$ cat src/rtl/timer_device_if.sv
// Bridge-side bus bundle between the memory-stage bridge and one timer window.
// Zero latency: read data and interrupt are combinational from device state.
// No backpressure: the device accepts every strobed write on the edge it is seen.
//
// Signals:
//   Addr  word select (bridge address bits [3:2])
//   WE    write strobe, already qualified by the pipeline
//   DIn   write data
//   DOut  read data, combinational on Addr
//   IRQ   level interrupt request
interface timer_device_if;
    logic [1:0]  Addr;
    logic        WE;
    logic [31:0] DIn;
    logic [31:0] DOut;
    logic        IRQ;

    // Bridge / CPU side drives the request, samples the response.
    modport master (
        output Addr,
        output WE,
        output DIn,
        input  DOut,
        input  IRQ
    );

    // Timer device side.
    modport slave (
        input  Addr,
        input  WE,
        input  DIn,
        output DOut,
        output IRQ
    );
endinterface

$ cat src/rtl/timer_device.sv
// Memory-mapped countdown timer: CTRL/PRESET/COUNT registers, one-shot or auto-reload.
// Reads are zero-latency (DOut combinational on Addr); writes land on the strobed edge.
// Never stalls the bridge: every access completes in the cycle it is presented.
//
// Ports:
//   Clk    system clock, rising-edge state updates
//   Reset  asynchronous active-low reset
//   bus    timer_device_if.slave: Addr, WE, DIn in; DOut, IRQ out
//
// Register map (by Addr): 0 CTRL {IM, Mode[1:0], Enable}, 1 PRESET, 2 COUNT (RO), 3 reads 0.
module timer_device (
    input  logic          Clk,
    input  logic          Reset,
    timer_device_if.slave bus
);

    typedef enum logic [1:0] {
        ST_IDLE = 2'd0,
        ST_LOAD = 2'd1,
        ST_CNT  = 2'd2,
        ST_INT  = 2'd3
    } state_t;

    localparam logic [1:0] A_CTRL   = 2'd0;
    localparam logic [1:0] A_PRESET = 2'd1;
    localparam logic [1:0] A_COUNT  = 2'd2;

    state_t      state;
    state_t      state_nxt;

    logic        ctrl_en;
    logic [1:0]  ctrl_mode;
    logic        ctrl_im;
    logic [31:0] preset;
    logic [31:0] count;
    logic [31:0] count_nxt;
    logic        irq_flag;

    logic        wr_ctrl;
    logic        wr_preset;
    logic        en_eff;
    logic        auto_reload;
    logic        en_clr;
    logic        flag_set;
    logic        fsm_flag_clr;
    logic        flag_clr;
    logic [31:0] dout;

    // ------------------------------------------------------------------
    // Write decode
    // ------------------------------------------------------------------
    assign wr_ctrl   = bus.WE && (bus.Addr == A_CTRL);
    assign wr_preset = bus.WE && (bus.Addr == A_PRESET);

    // A CTRL write clearing Enable must stop LOAD/CNT on the same edge, so the
    // running states look at the value being written rather than the stale one.
    assign en_eff = wr_ctrl ? bus.DIn[0] : ctrl_en;

    // Mode 1x behaves as one-shot; only 01 reloads.
    assign auto_reload = (ctrl_mode == 2'b01);

    // ------------------------------------------------------------------
    // Counter FSM: next state and datapath controls
    // ------------------------------------------------------------------
    always_comb begin
        state_nxt    = state;
        count_nxt    = count;
        en_clr       = 1'b0;
        flag_set     = 1'b0;
        fsm_flag_clr = 1'b0;

        case (state)
            ST_IDLE: begin
                // Registered Enable: a start write reaches LOAD one edge later.
                if (ctrl_en) begin
                    state_nxt = ST_LOAD;
                end
            end

            ST_LOAD: begin
                if (!en_eff) begin
                    state_nxt = ST_IDLE;
                end else begin
                    count_nxt = preset;
                    state_nxt = ST_CNT;
                end
            end

            ST_CNT: begin
                if (!en_eff) begin
                    state_nxt = ST_IDLE;
                end else if (count == 32'd0) begin
                    state_nxt = ST_INT;
                    flag_set  = 1'b1;
                end else begin
                    count_nxt = count - 32'd1;
                end
            end

            ST_INT: begin
                if (auto_reload) begin
                    fsm_flag_clr = 1'b1;
                    state_nxt    = ST_LOAD;
                end else begin
                    en_clr    = 1'b1;
                    state_nxt = ST_IDLE;
                end
            end

            default: begin
                state_nxt = ST_IDLE;
            end
        endcase
    end

    // Any CPU write to CTRL or PRESET acknowledges the interrupt.
    assign flag_clr = wr_ctrl || wr_preset || fsm_flag_clr;

    // ------------------------------------------------------------------
    // State registers
    // ------------------------------------------------------------------
    always_ff @(posedge Clk or negedge Reset) begin
        if (!Reset) begin
            state <= ST_IDLE;
            count <= 32'd0;
        end else begin
            state <= state_nxt;
            count <= count_nxt;
        end
    end

    // CPU write beats the one-shot Enable clear when both land together.
    always_ff @(posedge Clk or negedge Reset) begin
        if (!Reset) begin
            ctrl_en   <= 1'b0;
            ctrl_mode <= 2'b00;
            ctrl_im   <= 1'b0;
        end else if (wr_ctrl) begin
            ctrl_en   <= bus.DIn[0];
            ctrl_mode <= bus.DIn[2:1];
            ctrl_im   <= bus.DIn[3];
        end else if (en_clr) begin
            ctrl_en   <= 1'b0;
        end
    end

    // PRESET only feeds COUNT through LOAD, so a write mid-count waits for reload.
    always_ff @(posedge Clk or negedge Reset) begin
        if (!Reset) begin
            preset <= 32'd0;
        end else if (wr_preset) begin
            preset <= bus.DIn;
        end
    end

    // Set has priority so an expiry coinciding with an acknowledge is never lost.
    always_ff @(posedge Clk or negedge Reset) begin
        if (!Reset) begin
            irq_flag <= 1'b0;
        end else if (flag_set) begin
            irq_flag <= 1'b1;
        end else if (flag_clr) begin
            irq_flag <= 1'b0;
        end
    end

    // ------------------------------------------------------------------
    // Read mux and interrupt
    // ------------------------------------------------------------------
    always_comb begin
        dout = 32'd0;
        case (bus.Addr)
            A_CTRL:   dout = {28'd0, ctrl_im, ctrl_mode, ctrl_en};
            A_PRESET: dout = preset;
            A_COUNT:  dout = count;
            default:  dout = 32'd0;
        endcase
    end

    assign bus.DOut = dout;
    assign bus.IRQ  = ctrl_im & irq_flag;

endmodule

$ cat src/flat_wrapper.sv
// flat-port wrapper written by rule: the top's interface ports become plain ports
module timer_device_flat 
  (Clk, Reset, bus_Addr, bus_WE, bus_DIn, bus_DOut, bus_IRQ);
  timer_device_if bus_i ();
  input  logic Clk;
  input  logic Reset;
  input wire logic [$bits(bus_i.Addr)-1:0] bus_Addr;
  input wire logic [$bits(bus_i.WE)-1:0] bus_WE;
  input wire logic [$bits(bus_i.DIn)-1:0] bus_DIn;
  output wire logic [$bits(bus_i.DOut)-1:0] bus_DOut;
  output wire logic [$bits(bus_i.IRQ)-1:0] bus_IRQ;
  assign bus_i.Addr = bus_Addr;
  assign bus_i.WE = bus_WE;
  assign bus_i.DIn = bus_DIn;
  assign bus_DOut = bus_i.DOut;
  assign bus_IRQ = bus_i.IRQ;
  timer_device u_core (.Clk(Clk), .Reset(Reset), .bus(bus_i));
endmodule
$ cat config.mk
export PLATFORM = asap7
export DESIGN_NAME = timer_device_flat
export DESIGN_NICKNAME = d
export VERILOG_FILES = /design/src/rtl/timer_device_if.sv /design/src/rtl/timer_device.sv /design/src/flat_wrapper.sv
export SDC_FILE = /design/constraint.sdc
export NUM_CORES = 1
export LEC_CHECK = 0
export ABC_AREA = 1
export BUFFER_PORTS_ARGS = -buffer_cell BUFx2_ASAP7_75t_R
export CAP_MARGIN = 20
export CORE_MARGIN = 1
export CORE_UTILIZATION = 50
export CORNER = TC
export DETAILED_ROUTE_END_ITERATION = 12
export PLACE_DENSITY = 0.79
export REMOVE_ABC_BUFFERS = 1
export SLEW_MARGIN = 20
export SYNTH_ARGS = -nofsm -noshare
export SYNTH_HDL_FRONTEND = slang
export SYNTH_SLANG_ARGS = --single-unit
$ cat constraint.sdc
# times in ps, capacitances in fF
create_clock -name Clk -period 680 [get_ports Clk]
set_input_delay 136 -clock Clk [delete_from_list [all_inputs] [get_ports Clk]]
set_output_delay 136 -clock Clk [all_outputs]
set_load 1 [all_outputs]
==> metrics, run 1 <==
Max rail drop VDD 0.00180 V; I/O Pins 70; DRT M2 WL 581 um; routed wl M4 135 um; synthesis-to-layout area growth 13.9%; Row Count 45; flop2flop setup slack 220 ps; post-layout util 58.4%; layout cell share with drive strength beyond 1 16.0%; final worst-path cycle share 71.0%; Vias/cell 6.58; post-synthesis sequential area ratio 35.1%; drt initial violations 107; via count 5557; register area 26.9 um^2; Fin. Hold Viols 0; most frequent CP cell BUFx2; R2R depth 8; cells after synthesis 623; #FFs+latches synth 71; Top FF cell, synth DFFASRHQNx1; nets 788; Reg-to-Reg End u_core.count[14]; vias in the first global route 5423; minimum clock period 483 ps; clk sinks 71; cells along the critical path BUFx2, INVx1, NOR2x1, AO22x1, AO21x1, BUFx2; CP Buf/Inv Count 3; first-pass GRT wire length 2.54 mm; Total GRT Usage 9.36%; DIE AREA 207 um^2; DR WL/cell 1.81 um; CTS tree built; footprint of the multi-input gates 43.6 um^2; Max transition margin 43.9%; # setup viols final 0; worst skew pair latency 64 ps; CP peak stage delay 72 ps; status finished, final reports clean; startpoint class of the critical path primary input; core outline area 150 um^2; Routed Antenna Nets 0; root buf cell BUFx4; CP top delay family compound AO/OA/AOI/OAI gates; Setup TNS 0 ps; synth top area cells DFFASRHQNx1 (35%), NAND2x1 (13%), NOR2x1 (12%); CTS buffer count 9; crit path max fanout 32; LEAKAGE 54.4 nW; YS warnings 1; CTS resizes 0; share of the synthesized area in the top cell type 35.1%; syn avg cell area 0.123 um^2; kind of critical path primary input to output pin; port bufs 69; # Post-CTS Setup Buffers 0; detailed placer's ending HPWL 1.16 mm; DRC errors left 0; CTS max path bufs 2; Max-Cap Viols 0; chip height 14.4 um; RSZ-0062 raised after global routing false; slowest cell on the critical path NOR2x1; Synth area leader DFFASRHQNx1; max-slew violations 0; RR Startpoint u_core.state[0]; capture point of the critical path bus_DOut[3]; worst min path class flop to flop; CP Capture Type output pin; hold_buf cts 0; TritonRoute pass-1 iters 3; Pwr Density 7270 mW/mm^2; total grt overflow 0; Reg clk slew, reported paths 20 ps; worst setup path start bus_Addr[1]; crit path DAT 347 ps; H-Tree Depth 3; Worst Max-Slew Pin Slew 180 ps; Die Wd 14.4 um; Worst Clk Skew 4.41 ps; antenna cell count 0; largest net degree at the start of global routing 37; Mapped Area 76.7 um^2; Levels on crit path 6; gp weighted congestion 0.552; ys async rst share 100%; Fmax 2.07 GHz; Starting Density 51.2%; Total Wirelength 1.53 mm; Critical Path RT 544 ps; Layout fillers 823; Unique masters post-synth 27; routed length on M3 758 um
[cell families after synthesis]
group / share of synthesized area, %
flops: 35.1
buf+inv: 8.03
compound gates: 25.2
simple gates: 30.0
xor+xnor: 1.67
other cells: 0.0571
[placed cells by master (no fill, tap or decap)]
cell type    synthesis  final
BUFx8                0      2
OR3x1                2      2
NOR2x1             103    103
OA21x2               6      6
AO21x1              62     62
NAND2x2              3      3
NOR2x2               2      2
NAND2x1            112    112
NOR3x1               6      6
OAI21x1             50     50
AO32x1               1      1
AND2x2              10     10
BUFx2               21     71
BUFx10               0      1
BUFx4                0      9
NAND3x1              5      5
XNOR2x2              1      1
INVx1               85     85
TIEHIx1              1     71
AND3x1               7      7
INVx2                2      2
AOI21x1             21     21
OAI22x1              1      1
INVx4                1      1
BUFx3                5      6
XOR2x2               7      7
DFFASRHQNx1         71     71
AO22x1              36     36
[registers in the layout (all words and copies together) (netlist names)]
name and count:
u_core.irq_flag 1, u_core.preset 32, u_core.ctrl_mode 2, u_core.ctrl_im 1, u_core.state 2, u_core.ctrl_en 1
u_core.count 32
[worst reg2reg max path, delay by kind of cell, from the launching register on]
family,cells,stage delay (ps)
compound gates,3,160
buf+inv,3,131
flops,1,108
simple gates,2,42
[report_power, final]
part	leakage [nW]	internal [mW]	switching, mW
clock	2.00	0.0425	0.0416
combinational	40.4	0.129	0.212
sequential	11.9	0.159	0.0511
[cell usage after synthesis, types with 7 or more instances]
cell / n
NOR2x1: 103
OAI21x1: 50
AO21x1: 62
NAND2x1: 112
AND3x1: 7
BUFx2: 21
INVx1: 85
DFFASRHQNx1: 71
XOR2x2: 7
AND2x2: 10
AOI21x1: 21
AO22x1: 36
[layout make-up]
type	instances	share of cell area, %
Timing Repair Buffer	75	6.36
Multi-Input combinational cell	435	49.9
Tap cell	90	3.01
Inverter	88	4.49
Clock buffer	14	1.85
Tie cell	71	3.56
Sequential cell	71	30.8
[metrics by stage]
stage	hold WS (ps)	cells	worst slack [ps]	area, um^2	power, mW
2_1_floorplan	56.5	665	7.60	77.5	0.499
3_3_place_gp	58.7	830	204	85.7	0.545
3_5_place_dp	58.9	830	200	85.7	0.552
4_1_cts	58.1	844	199	87.3	0.635
5_1_grt	59.5	844	186	87.3	0.662
6_report	57.8	844	197	87.3	0.634
[routing by layer]
metal	track usage, %	up-vias	part of all wire, %
M7	0	-	0
M6	0	0	0
M5	3.20	0	3.3
M4	2.52	54	8.9
M3	18.9	319	50
M2	21.1	3010	38
M1	-	2174	-
[how the worst min path moves through the flow]
stage / start / endpoint / slack (ps) / cells after the start
6_report: u_core.irq_flag / u_core.irq_flag / 58 / 1
5_1_grt: u_core.irq_flag / u_core.irq_flag / 60 / 1
4_1_cts: u_core.irq_flag / u_core.irq_flag / 58 / 1
3_5_place_dp: u_core.irq_flag / u_core.irq_flag / 59 / 1
2_1_floorplan: u_core.irq_flag / u_core.irq_flag / 57 / 1
3_3_place_gp: u_core.irq_flag / u_core.irq_flag / 59 / 1
Note: power is estimated with default switching activity, not from simulation.
==> inputs of run 2 (changes only) <==
==> constraint.sdc (replaced) <==
# times in ps, capacitances in fF
create_clock -name Clk -period 490 [get_ports Clk]
set_input_delay 98 -clock Clk [delete_from_list [all_inputs] [get_ports Clk]]
set_output_delay 98 -clock Clk [all_outputs]
set_load 1 [all_outputs]
==> metrics, run 2 (synthesized netlist as in run 1, its figures left out) <==
DRC errors left 0; minimum clock period 386 ps; crit path max fanout 25; DIE AREA 207 um^2; chip height 14.4 um; startpoint class of the critical path flop; DR WL/cell 1.82 um; Cell Area, Placed 85.8 um^2; Total GRT Usage 9.32%; Max transition margin 28.8%; detailed placer's ending HPWL 1.16 mm; nets 789; Final WS setup 104 ps; Critical Path RT 536 ps; routed length on M3 786 um; hold_buf cts 0; synthesis-to-layout area growth 14.0%; Pwr Density 10100 mW/mm^2; # setup viols final 0; CTS max path bufs 2; clk sinks 71; CP peak stage delay 76 ps; Reg-to-Reg End u_core.count[14]; root buf cell BUFx4; CTS resizes 0; vias in the first global route 5402; Starting Density 51.2%; crit path DAT 432 ps; Row Count 45; most frequent cells in the layout NAND2x1 (112), NOR2x1 (103), INVx1 (85); Max-Cap Viols 0; Total Wirelength 1.54 mm; final instance area 87.4 um^2; worst setup path start u_core.state[0]; commonest non-fill, non-tap cell in the layout NAND2x1; Fmax 2.59 GHz; Fin. Hold Viols 0; Reg clk slew, reported paths 22 ps; LEAKAGE 54.4 nW; Die Wd 14.4 um; status finished, final reports clean; worst min path class primary input to flop; overall power 0.882 mW; final std cells w/o fill 845; first-pass GRT wire length 2.53 mm; post-layout util 58.4%; DRT M2 WL 575 um; kind of critical path flop to flop; largest net degree at the start of global routing 72; Worst Clk Skew 3.97 ps; via count 5591; pre-CTS WS 50.8 ps; flop2flop setup slack 104 ps; TritonRoute pass-1 iters 2; final worst-path cycle share 78.9%; gp weighted congestion 0.557; RSZ-0062 raised after global routing false; Setup TNS 0 ps; top flop regs u_core.count: 32 flops, u_core.preset: 32 flops; Max rail drop VDD 0.00240 V; port bufs 69; worst skew pair latency 63 ps; Vias/cell 6.62; H-Tree Depth 3; antenna cell count 0; cells along the critical path INVx1, NOR2x1, INVx2, AOI21x1, INVx2, OAI21x1, OAI21x1, NAND2x1; routed wl M4 131 um; Worst Max-Slew Pin Slew 228 ps; drt initial violations 83; CTS buffer count 9; total grt overflow 0; slowest cell on the critical path OAI21x1; Inst Count DP 831; I/O Pins 70; Endpoint, Worst Hold u_core.preset[5]; Worst Hold Launch bus_DIn[5]; CP Capture Type flop; # Post-CTS Setup Buffers 0; Layout fillers 824; R2R depth 8; CTS tree built; hold path depth 2; final hold slack 52.5 ps; layout cell share with drive strength beyond 1 16.2%; RR Startpoint u_core.state[0]; core outline area 150 um^2; Routed Antenna Nets 0; max-slew violations 0
-- run 2: worst max-delay path: cells and delay by family, from the launching register on --
| kind | cells | cell delay (ps) |
|---|---|---|
| AOI/OAI and AO/OA | 3 | 157 |
| buffers and inverters | 3 | 108 |
| DFF | 1 | 62 |
| and+or+nand+nor | 2 | 38 |
-- run 2: worst max path at each step --
stage	to	slack [ps]	depth (start not counted)
2_1_floorplan	u_core.count[18]	-182	7
3_3_place_gp	u_core.count[18]	61	10
3_5_place_dp	u_core.count[18]	51	10
4_1_cts	u_core.count[14]	106	8
5_1_grt	u_core.count[14]	90	8
6_report	u_core.count[14]	104	8
-- run 2: metal layers --
metal	track usage, %	up-vias	share of wire [%]
M1	-	2176	-
M2	20.1	3059	37
M3	19.7	312	51
M4	2.58	44	8.5
M5	3.00	0	3.0
M6	0	0	0
M7	0	-	0
-- run 2: power breakdown --
group | switching (mW) | internal, mW | total (mW)
Combinational | 0.300 | 0.180 | 0.480
Sequential | 0.0652 | 0.220 | 0.286
Clock | 0.0570 | 0.0590 | 0.116
Total | 0.422 | 0.460 | 0.882
-- run 2: area by class of cell --
| type | instances | area [um^2] | share of cell area (%) |
|---|---|---|---|
| tie cells | 71 | 3.11 | 3.55 |
| clock buffers | 14 | 1.62 | 1.85 |
| multi-input cells | 435 | 43.6 | 49.8 |
| inverters | 88 | 3.92 | 4.49 |
| flip-flops and latches | 71 | 26.9 | 30.8 |
| repair buffers | 76 | 5.64 | 6.46 |
| well taps | 90 | 2.62 | 3.00 |
==> inputs of run 3 (changes only) <==
--- a/config.mk
+++ b/config.mk
@@ -5,14 +5,14 @@
 export SDC_FILE = /design/constraint.sdc
 export NUM_CORES = 1
 export LEC_CHECK = 0
-export ABC_AREA = 1
+export ABC_AREA = 0
 export BUFFER_PORTS_ARGS = -buffer_cell BUFx2_ASAP7_75t_R
 export CAP_MARGIN = 20
 export CORE_MARGIN = 1
 export CORE_UTILIZATION = 50
 export CORNER = TC
 export DETAILED_ROUTE_END_ITERATION = 12
-export PLACE_DENSITY = 0.79
+export PLACE_DENSITY = 0.82
 export REMOVE_ABC_BUFFERS = 1
 export SLEW_MARGIN = 20
 export SYNTH_ARGS = -nofsm -noshare
==> constraint.sdc (replaced) <==
# times in ps, capacitances in fF
create_clock -name Clk -period 320 [get_ports Clk]
set_input_delay 64 -clock Clk [delete_from_list [all_inputs] [get_ports Clk]]
set_output_delay 64 -clock Clk [all_outputs]
set_load 1 [all_outputs]
==> metrics, run 3 <==
status finished, final reports clean; top post-synthesis cells by count DFFASRHQNx1 (71), AO21x1 (56), INVx1 (52), NOR2x1 (47), OAI22x1 (36); pre-CTS WS 5.89 ps; cells after synthesis 496; Worst Max-Slew Pin Slew 173 ps; Worst Clk Skew 4.31 ps; most frequent cells in the layout DFFASRHQNx1 (71), TIEHIx1 (71), BUFx2 (70); port bufs 69; #FFs+latches synth 71; DRT M2 WL 552 um; routed length on M3 782 um; minimum clock period 313 ps; Net Sw Frac 40.9%; Total GRT Usage 10.2%; Pint 0.707 mW; CTS max path bufs 2; synthesis-to-layout area growth 19.7%; Unique masters post-synth 36; Pwr Density 14600 mW/mm^2; Reg power frac 34.4%; vias in the first global route 5183; antenna cell count 0; top-count cell post-synth DFFASRHQNx1; CTS tree built; Setup TNS 0 ps; Fin. Hold Viols 0; Mapped Area 68.5 um^2; via count 5570; CP Buf/Inv Count 1; Top Layer Used M5; Final WS setup 7.36 ps; detailed placer's ending HPWL 1.13 mm; Vias/cell 7.47; Fmax 3.20 GHz; root buf cell BUFx4; CP Capture Type flop; post-layout util 60.6%; layout cell share with drive strength beyond 1 27.7%; nets 696; core outline area 135 um^2; Routed Antenna Nets 0; power share of the combinational group 52.6%; RSZ-0062 raised after global routing false; worst min path class primary input to async pin; Max transition margin 45.8%; total grt overflow 0; drt initial violations 115; DIE AREA 188 um^2; Die Wd 13.7 um; ys async rst share 100%; DR WL/cell 2.10 um; chip height 13.7 um; routed wl M4 181 um; CTS buffer count 9; max-slew violations 0; largest net degree at the start of global routing 72; final worst-path cycle share 97.7%; startpoint class of the critical path flop; CP top delay family simple AND/OR/NAND/NOR gates; LEAKAGE 56.2 nW; cells along the critical path AND4x1, AND5x1, AND4x2, BUFx6f, AO211x2, AO22x1; kind of critical path flop to flop; DRC errors left 0; crit path max fanout 20; Starting Density 50.6%; clock power share 13.1%; worst setup path start u_core.count[29]; slowest cell on the critical path DFFASRHQNx1; crit path DAT 359 ps; post-synthesis sequential area ratio 39.3%; # setup viols final 0; syn avg cell area 0.138 um^2; worst skew pair latency 64 ps; overall power 1.20 mW; TritonRoute pass-1 iters 4; Total Wirelength 1.57 mm; # Post-CTS Setup Buffers 0; Top FF cell, synth DFFASRHQNx1; share of the synthesized area in the top cell type 39.3%; top flop regs u_core.count: 32 flops, u_core.preset: 32 flops; first-pass GRT wire length 2.51 mm; Max-Cap Viols 0; I/O Pins 70; synth top area cells DFFASRHQNx1 (39%), OAI22x1 (7.7%), AO21x1 (7.2%); flop2flop setup slack 7 ps; Max rail drop VDD 0.00449 V; Critical Path RT 367 ps; Reg clk slew, reported paths 21 ps; Synth area leader DFFASRHQNx1; Sw Pwr 0.489 mW; YS warnings 1; clk sinks 71; H-Tree Depth 3; Row Count 43; gp weighted congestion 0.573; RR Startpoint u_core.count[29]; CP peak stage delay 62 ps
-- run 3: changes by cell type after synthesis, moves of 8 or more --
cell	before	now
NAND2x1	112	8
NOR2x1	103	47
OAI21x1	50	3
OAI22x1	1	36
INVx1	85	52
AO22x1	36	9
OR3x1	2	27
AND3x1	7	25
AND4x1	0	17
AO22x2	0	13
AND5x1	0	10
AOI22x1	0	10
AO32x1	1	9
BUFx2	21	29
-- run 3: area by class of cell --
type | count | area, um^2
fill | 686 | 53.4
multi-input combinational | 327 | 35.4
sequential | 71 | 26.9
timing repair buffer | 127 | 10.6
tie | 71 | 3.11
tap | 86 | 2.51
inverter | 52 | 2.27
clock buffer | 11 | 1.20
clock inverter | 1 | 0.0875
-- run 3: layer usage --
| metal | GRT usage, % | vias to the layer above |
|---|---|---|
| M1 | - | 2037 |
| M2 | 22.0 | 3040 |
| M3 | 21.0 | 433 |
| M4 | 3.41 | 60 |
| M5 | 3.28 | 0 |
| M6 | 0 | 0 |
| M7 | 0 | - |
-- run 3: repair_timing --
action,CTS,global route
hold buffers,0,0
setup endpoints to repair,0,1
gates resized for setup,0,1
-- run 3: cells by family (layout without fill, tap and decap cells) --
| logic type | count (synthesis) | after routing | synth area share, % |
|---|---|---|---|
| flip-flops | 71 | 71 | 39.3 |
| AO/OA/AOI/OAI | 166 | 166 | 29.2 |
| other | 1 | 71 | 0.0639 |
| buffers and inverters | 97 | 191 | 9.05 |
| AND/OR/NAND/NOR | 161 | 161 | 22.4 |
-- run 3: per-stage QoR --
step	std cells	hold slack, ps	instance area (um^2)
floorplan	521	42.8	67.6
global placement	734	68.1	80.7
detailed placement	734	71.3	80.7
CTS	746	17.4	82.0
global route	746	13.4	82.0
finish	746	11.1	82.0
-- run 3: power groups by stage --
stage / registers (mW) / clock network (mW) / logic (mW)
floorplan: 0.468 / 0 / 0.376
global placement: 0.415 / 0 / 0.611
detailed placement: 0.418 / 0 / 0.622
CTS: 0.411 / 0.156 / 0.625
global route: 0.416 / 0.165 / 0.657
finish: 0.411 / 0.156 / 0.629
-- run 3: worst register-to-register path, stage by stage (launching register included) --
cell and delay, ps:
DFFASRHQNx1 62, AND4x1 43, AND5x1 49, AND4x2 49, BUFx6f 31, AO211x2 37
AO22x1 24
-- run 3: path summary, 6_finish.rpt --
path / to / cells after the start
hold / removal: u_core.preset[31] / 2
setup / recovery: u_core.count[24] / 6
setup reg to reg: u_core.count[24] / 6
max in group asynchronous: u_core.count[4] / 2
min in group Clk: u_core.preset[9] / 2
hold reg to reg: u_core.count[31] / 1
